===== config.mk =====
export PLATFORM = ihp-sg13g2
export DESIGN_NAME = shift_register
export DESIGN_NICKNAME = d
export VERILOG_FILES = /design/src/rtl/shift_register_pkg.sv /design/src/rtl/shift_register_shift_unit.sv /design/src/rtl/shift_register.sv
export SDC_FILE = /design/constraint.sdc
export NUM_CORES = 1
export LEC_CHECK = 0
export ABC_CLOCK_PERIOD_IN_PS = 2100
export BUFFER_PORTS_ARGS = -buffer_cell sg13g2_buf_2
export CAP_MARGIN = 0
export CORE_MARGIN = 20
export CORE_UTILIZATION = 35
export DETAILED_ROUTE_END_ITERATION = 12
export PLACE_DENSITY = 0.64
export SYNTH_ARGS = -nofsm -noshare
export SYNTH_HDL_FRONTEND = slang
export SYNTH_SLANG_ARGS = --single-unit

===== constraint.sdc =====
create_clock -name clk -period 2.1 [get_ports clk]
set_input_delay 0.525 -clock clk [delete_from_list [all_inputs] [get_ports clk]]
set_output_delay 0.525 -clock clk [all_outputs]
set_load 0.02 [all_outputs]

===== src/rtl/shift_register_pkg.sv =====
// Shared types and helpers for the shift_register datapath.
// Optional feature macro: ROTATE_EN (enables ROL/ROR modes).
package shift_register_pkg;

  typedef enum logic [2:0] {
    HOLD = 3'd0,
    LOAD = 3'd1,
    SHL  = 3'd2,
    SHR  = 3'd3,
    SRA  = 3'd4,
    ROL  = 3'd5,
    ROR  = 3'd6,
    RSVD = 3'd7
  } mode_t;

  typedef enum logic {
    IDLE  = 1'b0,
    SHIFT = 1'b1
  } state_t;

  // True for modes that move bits and therefore may drive a burst.
  function automatic logic is_shift_mode(input mode_t m);
    logic r;
    case (m)
      SHL, SHR, SRA: r = 1'b1;
`ifdef ROTATE_EN
      ROL, ROR:      r = 1'b1;
`else
      ROL, ROR:      r = 1'b0;
`endif
      default:       r = 1'b0;
    endcase
    return r;
  endfunction

endpackage


===== src/rtl/shift_register_shift_unit.sv =====
// Combinational one-step shifter shared by the single-shift and burst paths.
// Optional feature macro: ROTATE_EN (ROL/ROR; otherwise they pass the value through).
module shift_unit
  import shift_register_pkg::*;
#(
  parameter int WIDTH = 16
) (
  input  logic [WIDTH-1:0] i_value,
  input  mode_t            i_mode,
  input  logic             i_ser_in,
  output logic [WIDTH-1:0] o_value,
  output logic             o_ser_out
);

  // Next value and the bit that leaves the register for the selected mode.
  always_comb begin
    o_value   = i_value;
    o_ser_out = 1'b0;
    case (i_mode)
      SHL: begin
        o_value   = {i_value[WIDTH-2:0], i_ser_in};
        o_ser_out = i_value[WIDTH-1];
      end
      SHR: begin
        o_value   = {i_ser_in, i_value[WIDTH-1:1]};
        o_ser_out = i_value[0];
      end
      SRA: begin
        o_value   = {i_value[WIDTH-1], i_value[WIDTH-1:1]};
        o_ser_out = i_value[0];
      end
`ifdef ROTATE_EN
      ROL: begin
        o_value   = {i_value[WIDTH-2:0], i_value[WIDTH-1]};
        o_ser_out = i_value[WIDTH-1];
      end
      ROR: begin
        o_value   = {i_value[0], i_value[WIDTH-1:1]};
        o_ser_out = i_value[0];
      end
`endif
      default: begin
        o_value   = i_value;
        o_ser_out = 1'b0;
      end
    endcase
  end

endmodule


===== src/rtl/shift_register.sv =====
// Multi-mode shift/load register with an autonomous N-shift burst engine.
// Optional feature macro: ROTATE_EN (ROL/ROR modes, also valid as burst modes).
module shift_register
  import shift_register_pkg::*;
#(
  parameter int WIDTH = 16,
  parameter int CNT_W = $clog2(WIDTH + 1)
) (
  input  logic             clk,
  input  logic             rst,
  input  logic             clk_ena,
  input  logic             sclr_n,
  input  logic [2:0]       mode,
  input  logic [WIDTH-1:0] datain,
  input  logic             ser_in,
  input  logic             start,
  input  logic [CNT_W-1:0] burst_len,
  output logic [WIDTH-1:0] reg_out,
  output logic             ser_out,
  output logic             busy,
  output logic             done
);

  mode_t            w_mode_in;
  mode_t            w_shift_mode;
  logic [WIDTH-1:0] w_next;
  logic             w_ser_bit;

  state_t           r_state;
  mode_t            r_mode;
  logic [CNT_W-1:0] r_count;
  logic [WIDTH-1:0] r_reg;
  logic             r_ser_out;
  logic             r_busy;
  logic             r_done;

  assign w_mode_in    = mode_t'(mode);
  // While bursting, the latched mode drives the shifter; external mode is ignored.
  assign w_shift_mode = (r_state == SHIFT) ? r_mode : w_mode_in;

  shift_unit #(.WIDTH(WIDTH)) u_shift_unit (
    .i_value   (r_reg),
    .i_mode    (w_shift_mode),
    .i_ser_in  (ser_in),
    .o_value   (w_next),
    .o_ser_out (w_ser_bit)
  );

  // Burst FSM, counter and data register; priority rst > clk_ena > sclr_n > burst > mode.
  always_ff @(posedge clk or posedge rst) begin
    if (rst) begin
      r_state   <= IDLE;
      r_mode    <= HOLD;
      r_count   <= '0;
      r_reg     <= '0;
      r_ser_out <= 1'b0;
      r_busy    <= 1'b0;
      r_done    <= 1'b0;
    end else if (clk_ena) begin
      r_done <= 1'b0;
      if (!sclr_n) begin
        r_state   <= IDLE;
        r_count   <= '0;
        r_reg     <= '0;
        r_ser_out <= 1'b0;
        r_busy    <= 1'b0;
      end else begin
        case (r_state)
          IDLE: begin
            if (start) begin
              // The start cycle belongs to the burst: the register is untouched.
              if ((burst_len != '0) && is_shift_mode(w_mode_in)) begin
                r_mode  <= w_mode_in;
                r_count <= burst_len;
                r_busy  <= 1'b1;
                r_state <= SHIFT;
              end else begin
                r_done <= 1'b1;
              end
            end else if (w_mode_in == LOAD) begin
              r_reg <= datain;
            end else if (is_shift_mode(w_mode_in)) begin
              r_reg     <= w_next;
              r_ser_out <= w_ser_bit;
            end
          end
          SHIFT: begin
            r_reg     <= w_next;
            r_ser_out <= w_ser_bit;
            r_count   <= r_count - CNT_W'(1);
            if (r_count == CNT_W'(1)) begin
              r_state <= IDLE;
              r_busy  <= 1'b0;
              r_done  <= 1'b1;
            end
          end
          default: r_state <= IDLE;
        endcase
      end
    end
  end

  assign reg_out = r_reg;
  assign ser_out = r_ser_out;
  assign busy    = r_busy;
  assign done    = r_done;

endmodule


==> results of run 1 <==
## cell families after synthesis
group,Yosys count,synth area share [%]
simple gates,113,27.52
compound gates,97,24.36
buf+inv,42,9.455
flops,28,35.38
mux,7,3.276
## power by group
part	internal [mW]	switching [mW]	total (mW)
logic	0.136	0.190	0.327
clock network	0.0886	0.123	0.212
registers	0.821	0.0502	0.871
## final cells by class
cell class	count	share of cell area (%)
clock buffer	5	1.679
inverter	23	2.897
multi-input combinational	217	49.50
sequential	28	31.74
timing repair buffer	72	14.19
## how the worst min path moves through the flow
| stage | startpoint | cells past startpoint | to |
|---|---|---|---|
| final | ser_out | 2 | ser_out |
| after global routing | ser_out | 2 | ser_out |
| after global placement | ser_out | 2 | ser_out |
| after floorplan | r_mode[1] | 1 | r_mode[1] |
| after detailed placement | ser_out | 2 | ser_out |
| after CTS | ser_out | 2 | ser_out |
## routing by layer
| metal | GRT usage, % | wire length [um] | up-vias |
|---|---|---|---|
| Metal2 | 15.04 | 4880 | 1036 |
| Metal4 | 0 | 196 | 0 |
| Metal5 | 0 | 0 | - |
| Metal1 | - | - | 1151 |
| Metal3 | 8.540 | 3887 | 44 |
## synthesized netlist by cell type
cell type   n  area [um^2]
nand2b_1    6        54.43
a22oi_1    22        238.7
and2_1      5        45.36
nand3b_1    3        38.10
or3_1      15        190.5
a21oi_2     1        14.52
or2_1       4        36.29
nor4_1      2        21.77
nor3_2      2        32.66
a21oi_1    24        217.7
nand3_1     5        45.36
and3_1      2        25.40
or4_1       1        14.52
buf_4       6        87.09
a221oi_1    1        14.52
buf_8       3        70.76
nor2b_1    10        90.72
mux2_1      7        127.0
dfrbpq_1   28         1372
buf_2       6        54.43
a21o_1      4        50.80
nor3_1     18        163.3
nand2_1     9        65.32
inv_1      23        125.2
buf_1       4        29.03
nor2_1     28        203.2
nand2b_2    1        14.52
and4_1      1        14.52
nand2_2     1        10.89
o21ai_1    45        408.2
## state kept, by name (all words and copies together) (netlist names)
register,cells
reg_out,16
r_count,5
r_mode,3
busy,1
done,1
r_state,1
ser_out,1
## worst max-delay path, delay by kind of cell, from the launching register on
kind / cells / cell delay, ns
AOI/OAI and AO/OA: 4 / 0.60
buffers and inverters: 2 / 0.41
DFF: 1 / 0.25
and+or+nand+nor: 1 / 0.08
## through the flow
stage / utilization [%] / hold WS, ns / worst slack, ns
after CTS: 40.47 / 0.3038 / 0.6397
after detailed placement: 39.79 / 0.2788 / 0.4483
after global routing: 40.47 / 0.3231 / 0.5152
after global placement: 39.79 / 0.2846 / 0.4434
final: 40.47 / 0.2998 / 0.6393
after floorplan: - / 0.3071 / 0.7517
==> run_results.csv, run 1 <==
group,metric,value,unit
global_routing,grt_max_degree,9,
setup_path,path_cells,"buf_1 -> nor2_1 -> a22oi_1 -> buf_1 -> o21ai_1 -> a21oi_1 -> o21ai_1",
floorplanning,num_rows,27,
clock_network,clock_path_buffers,2,
clock_network,clock-sinks,28,
cells_and_area,diodes,0,
route,viasPerCell,6.467,
power,finalPower,1.410,mW
power,ir_worst_vdd,2791,uV
yosys,syn_nets,317,
setup_path,endpoint_kind,"flop",
cells_and_area,multiInputGateArea,2139,um^2
clock_network,cts_tree,"done",
route,drt_iter0_markers,143,
setup_path,worstPathRequired,2.18,ns
clock_network,postCtsResizedCells,0,
placed_design,place_area,4249,um^2
sta,setup_tns,0,ns
setup_path,rr_startpoint,"r_state",
cells_and_area,syn_to_final_growth,11.46,%
clock_network,postCtsSetupBuffers,0,
route,wl,8.965,mm
yosys,syn_avg_cell_area,13.51,um^2
status,status,"complete, no violations",
clock_network,cts_made_buffers,5,
cells_and_area,final_cell_mix,"50 x buf_2, 45 x o21ai_1, 28 x nor2_1, 28 x dfrbpq_1, 24 x a21oi_1",
clock_network,path_clk_slew,0.05,ns
cells_and_area,final_common_cell,"buf_2",
yosys,syn-cell-area,3877,um^2
route,first_pass_iters,4,
sta,worstMarginPinSlew,0.4120,ns
route,ant_nets,0,
clock_network,postCtsHoldBufs,0,
setup_path,cp_max_fo,8,
power,power_density,326.2,nW/um^2
cells_and_area,fin_nets,377,
setup_path,cp_slowest_cell,"a22oi_1",
sta,setup_violations,0,
setup_path,startpoint,"r_state",
sta,finalHoldViolCount,0,
floorplanning,start_util,36.31,%
floorplanning,n_tap_cell,0,
clock_network,clk_latency,0.20,ns
setup_path,r2r-end,"reg_out[8]",
placed_design,hpwl,7.229,mm
sta,relSlewSlack,83.57,%
floorplanning,core,10680,um^2
cells_and_area,final_cell_area,4322,um^2
sta,timing.fmax,0.6846,GHz
sta,drv_fanout,0,
global_routing,grt_pass1_vias,2161,
sta,fin_skew,0.003591,ns
clock_network,cts-root-buf,"buf_4",
route,routed-via-count,2231,
setup_path,worstSetupPathType,"flop to flop",
power,p_leak,408.3,nW
cells_and_area,num-fill-cells,717,
sta,min_period,1.461,ns
cells_and_area,regArea,1372,um^2
setup_path,reg2reg_slack,0.64,ns
yosys,synth_seq_cells,28,
route,drc,0,
placed_design,gp_congestion,0.5188,
setup_path,slowest_delay,0.34,ns
setup_path,critPathArrivalTime,1.54,ns
sta,fin_crit_sh,69.56,%
global_routing,grt.overflow.total,0,
sta,drv_slew,0,
yosys,ys_seq_area_share,35.38,%
floorplanning,pin_count,49,
job,cap_violations,0,
placed_design,dp.cells,340,
floorplanning,die_height,145.3,um
global_routing,antenna_found_initial,0,
sta,rsz0062_at_grt,"no",
clock_network,cts_max_level,2,
placed_design,port_buffers,48,
cells_and_area,drive_above_1_share,17.39,%
worst_hold_path,hold_class,"flop to flop",
global_routing,grt_usage,5.697,%
setup_path,critPathCapture,"reg_out[8]",
cells_and_area,finalNonFillerCells,345,
floorplanning,die_x,145.3,um
setup_path,cp-start-kind,"flop",
setup_path,r2r_cells,7,
yosys,ys_warn_count,1,
global_routing,grt_first_pass_wirelength,13.86,mm
floorplanning,die-area,21100,um^2
yosys,syn_inst,287,
yosys,yosysUniqueCellTypes,30,
route,wl_per_cell,25.99,um
Note: power is estimated with default switching activity, not from simulation.
==> run 2: changes to the inputs <==
Settings changed: ABC_CLOCK_PERIOD_IN_PS 2100 to 1400.
Clock period 2.1 ns to 1.4 ns, I/O delays scaled along.
==> run 2 against run 1 <==
- design area grew 2.6%
- largest cell class unchanged
- combinational power up 54%
- critical endpoint is now reg_out[9]
- maximum frequency rose by 18%
- core utilization rose by 1.1 points
- clock power rose by 43%
- largest power group unchanged
- worst hold slack improved by 0.0088 ns
- first-iteration DRC count up 12%
- register-to-register slack lost 0.48 ns
- highest routed layer unchanged
==> run_results.csv, run 2 (synthesis gave the netlist of run 1 again) <==
group,metric,value,unit
cells_and_area,fin_nets,390,
route,first_pass_iters,4,
clock_network,cts-root-buf,"buf_4",
cells_and_area,utilization,41.54,%
global_routing,grt_first_pass_wirelength,14.27,mm
floorplanning,n_tap_cell,0,
cells_and_area,largest_register_ffs,16,
setup_path,r2r_cells,7,
floorplanning,die-area,21100,um^2
sta,drv_fanout,0,
route,drt_iter0_markers,160,
global_routing,grt_usage,5.839,%
sta,fin_crit_sh,88.51,%
route,wl_per_cell,25.30,um
route,viasPerCell,6.209,
global_routing,grt.overflow.total,0,
floorplanning,start_util,36.31,%
sta,drv_slew,0,
power,ir_worst_vdd,5292,uV
cells_and_area,diodes,0,
setup_path,reg2reg_slack,0.16,ns
floorplanning,die_height,145.3,um
sta,setup_violations,0,
clock_network,clock_path_buffers,2,
power,p_leak,403.3,nW
sta,whs,0.3086,ns
route,drc,0,
setup_path,cp_max_fo,7,
cells_and_area,drive_above_1_share,18.16,%
clock_network,clock-sinks,28,
sta,timing.fmax,0.8070,GHz
power,power_density,477.0,nW/um^2
cells_and_area,final_cell_mix,"53 x buf_2, 45 x o21ai_1, 30 x buf_1, 28 x nor2_1, 28 x dfrbpq_1",
cells_and_area,syn_to_final_growth,14.41,%
placed_design,gp_congestion,0.5283,
clock_network,cts_made_buffers,5,
floorplanning,die_x,145.3,um
setup_path,worstPathRequired,1.47,ns
sta,finalHoldViolCount,0,
sta,worstMarginPinSlew,0.3476,ns
placed_design,hpwl,7.280,mm
sta,min_period,1.239,ns
sta,relSlewSlack,86.14,%
setup_path,critPathArrivalTime,1.31,ns
status,status,"complete, no violations",
worst_hold_path,hold_depth,2,
route,wl,9.058,mm
placed_design,port_buffers,48,
worst_hold_path,hold_class,"flop to flop",
sta,rsz0062_at_grt,"no",
route,ant_nets,0,
clock_network,postCtsHoldBufs,0,
floorplanning,core,10680,um^2
floorplanning,pin_count,49,
clock_network,clk_latency,0.19,ns
global_routing,antenna_found_initial,0,
route,routed-via-count,2223,
clock_network,path_clk_slew,0.05,ns
setup_path,worstSetupPathType,"flop to flop",
clock_network,postCtsResizedCells,0,
clock_network,cts_max_level,2,
floorplanning,num_rows,27,
setup_path,cp-start-kind,"flop",
job,cap_violations,0,
global_routing,grt_pass1_vias,2240,
clock_network,cts_tree,"done",
setup_path,endpoint_kind,"flop",
sta,fin_skew,0.001771,ns
clock_network,postCtsSetupBuffers,0,
cells_and_area,final_common_cell,"buf_2",
global_routing,grt_max_degree,9,
run 2: cell count changes in the layout (fill, tap and decap cells not counted):
cell	delta
buf_2	+3
buf_1	+8
buf_4	+2
run 2: report_power, final:
part | total (mW) | internal, mW | switching, mW
clock network | 0.304 | 0.133 | 0.171
logic | 0.505 | 0.216 | 0.289
registers | 1.31 | 1.23 | 0.0739
total | 2.12 | 1.58 | 0.535
run 2: path summary, 6_finish.rpt:
| path | startpoint | to |
|---|---|---|
| worst max register to register | r_state | reg_out[9] |
| worst min-delay path | ser_out | ser_out |
| worst min register to register | ser_out | ser_out |
| max in group asynchronous | rst | reg_out[9] |
| min in group asynchronous | rst | r_state |
| worst max-delay path | r_state | reg_out[9] |
run 2: critical path, cell delays in order, from the launching register on:
cell,delay [ns]
dfrbpq_1,0.23
buf_1,0.14
nor2_1,0.08
a22oi_1,0.15
and4_1,0.19
buf_1,0.17
a22oi_1,0.09
o21ai_1,0.05
run 2: per-stage QoR:
step | power, mW | setup TNS (ns) | std cells | area, um^2 | setup slack [ns]
6_report | 2.116 | 0 | 358 | 4436 | 0.1609
5_1_grt | 2.217 | 0 | 358 | 4436 | 0.04261
4_1_cts | 2.130 | 0 | 358 | 4436 | 0.1599
3_5_place_dp | 1.829 | -0.04657 | 353 | 4364 | -0.01259
3_3_place_gp | 1.819 | 0 | 353 | 4364 | 0.008935
2_1_floorplan | 1.650 | 0 | 287 | 3877 | 0.2267
run 2: layer usage:
layer	wire length (um)	track usage [%]
Metal5	0	0
Metal4	231	0
Metal3	3917	8.952
Metal2	4909	15.15
run 2: layout make-up:
cell class                      instances  area, um^2
Fill cell                             713        6243
Multi-Input combinational cell        217        2139
Timing Repair Buffer                   85       727.6
Sequential cell                        28        1372
Clock buffer                            5       72.58
Inverter                               23       125.2
==> run 3: changes to the inputs <==
Settings changed: REMOVE_ABC_BUFFERS from default to 1, SETUP_SLACK_MARGIN from default to 0.1.
==> run 3 against run 2 <==
- worst setup slack improved by 0.026 ns
- total power is 0.72% higher
- design area increased by 0.98%
- global-route usage shrank 0.094 points
- sequential power about the same
- register-to-register slack better by 0.03 ns
- critical path depth is 1 higher
- die area stayed put
- clock power is 1% higher
- clock skew grew 0.0076 ns
- combinational power grew 2%
- worst hold slack lost 0.0026 ns
- highest routed layer unchanged
==> run_results.csv, run 3 (synthesis gave the netlist of run 1 again) <==
group,metric,value,unit
sta,drv_slew,0,
global_routing,grt_pass1_vias,2322,
global_routing,grt_usage,5.744,%
sta,relSlewSlack,86.74,%
clock_network,cts_max_level,2,
status,status,"complete, no violations",
sta,rsz0062_at_grt,"yes",
sta,worst_slack,0.1866,ns
route,wl_per_cell,24.84,um
sta,fin_crit_sh,86.67,%
clock_network,cts_tree,"done",
setup_path,r2r_cells,8,
cells_and_area,fin_nets,395,
floorplanning,start_util,36.31,%
floorplanning,core,10680,um^2
sta,whs,0.3060,ns
power,p_leak,403.3,nW
sta,min_period,1.213,ns
placed_design,hpwl,7.209,mm
cells_and_area,largest_register_ffs,16,
floorplanning,n_tap_cell,0,
placed_design,place_area,4365,um^2
global_routing,grt_max_degree,9,
worst_hold_path,hold_start,"ser_out",
global_routing,grt_first_pass_wirelength,14.18,mm
sta,fin_skew,0.009419,ns
clock_network,clock_path_buffers,2,
route,drt_iter0_markers,166,
sta,worstMarginPinSlew,0.3325,ns
cells_and_area,syn_to_final_growth,15.54,%
placed_design,port_buffers,48,
clock_network,clock-sinks,28,
floorplanning,num_rows,27,
route,drc,0,
setup_path,cp_max_fo,8,
setup_path,worstSetupPathType,"flop to flop",
floorplanning,pin_count,49,
placed_design,gp_congestion,0.5118,
sta,setup_violations,0,
clock_network,cts_made_buffers,5,
global_routing,grt.overflow.total,0,
floorplanning,die_height,145.3,um
sta,finalHoldViolCount,0,
floorplanning,die-area,21100,um^2
setup_path,rr_startpoint,"r_state",
sta,drv_fanout,0,
sta,setup_tns,0,ns
route,routed-via-count,2272,
clock_network,cts-root-buf,"buf_4",
global_routing,antenna_found_initial,0,
setup_path,reg2reg_slack,0.19,ns
power,ir_worst_vdd,2659,uV
power,power_density,475.7,nW/um^2
cells_and_area,final_cell_mix,"57 x buf_2, 45 x o21ai_1, 31 x buf_1, 28 x nor2_1, 28 x dfrbpq_1",
setup_path,critPathArrivalTime,1.30,ns
clock_network,clk_latency,0.20,ns
cells_and_area,final_cell_area,4480,um^2
route,wl,9.016,mm
worst_hold_path,min_to,"ser_out",
placed_design,dp_slack,-0.004850,ns
clock_network,path_clk_slew,0.06,ns
worst_hold_path,hold_depth,2,
cells_and_area,drive_above_1_share,19.01,%
power,finalPower,2.131,mW
setup_path,cp-start-kind,"flop",
setup_path,endpoint_kind,"flop",
route,ant_nets,0,
floorplanning,die_x,145.3,um
route,viasPerCell,6.259,
sta,timing.fmax,0.8242,GHz
worst_hold_path,hold_class,"flop to flop",
cells_and_area,final_common_cell,"buf_2",
cells_and_area,diodes,0,
route,first_pass_iters,4,
setup_path,worstPathRequired,1.48,ns
job,cap_violations,0,
setup_path,r2r-end,"reg_out[1]",
[run 3: report_power, final]
| group | switching (mW) | internal, mW | total (mW) |
|---|---|---|---|
| registers | 0.0755 | 1.23 | 1.31 |
| logic | 0.294 | 0.222 | 0.516 |
| clock network | 0.175 | 0.133 | 0.308 |
| total | 0.544 | 1.59 | 2.13 |
[run 3: what timing repair did]
item,4_1_cts,5_1_grt
setup buffers,0,5
hold buffers,0,0
gates resized for setup,0,3
endpoints found under the hold margin,0,0
endpoints found under the setup margin,0,13
[run 3: metrics by stage]
step,util (%),cells
6_report,41.95,363
4_1_cts,41.56,358
5_1_grt,41.95,363
3_5_place_dp,40.88,353
2_1_floorplan,-,268
3_3_place_gp,40.88,353
[run 3: worst max-delay path by stage]
stage,from,to,slack [ns],cells after the start
floorplan,mode[1],reg_out[15],0.13,5
global placement,mode[0],r_mode[0],0.02,5
detailed placement,mode[0],reg_out[0],-0.005,7
CTS,r_state,reg_out[8],0.14,7
global route,r_state,reg_out[1],0.09,8
finish,r_state,reg_out[1],0.19,8
[run 3: area by class of cell]
| class | count | area (um^2) |
|---|---|---|
| flip-flops and latches | 28 | 1372 |
| clock buffers | 5 | 72.58 |
| inverters | 23 | 125.2 |
| fillers | 694 | 6200 |
| multi-input cells | 217 | 2139 |
| repair buffers | 90 | 771.1 |
[run 3: routing by layer]
metal,global-route usage (%),wire (um)
Metal2,14.04,4476
Metal3,9.264,4187
Metal4,0.2624,352
Metal5,0,0
[run 3: critical path: stages, from the launching register on]
cell,delay (ns)
dfrbpq_1,0.20
buf_2,0.11
nor2b_1,0.10
a22oi_1,0.20
buf_1,0.12
buf_1,0.08
inv_1,0.05
a221oi_1,0.15
o21ai_1,0.08
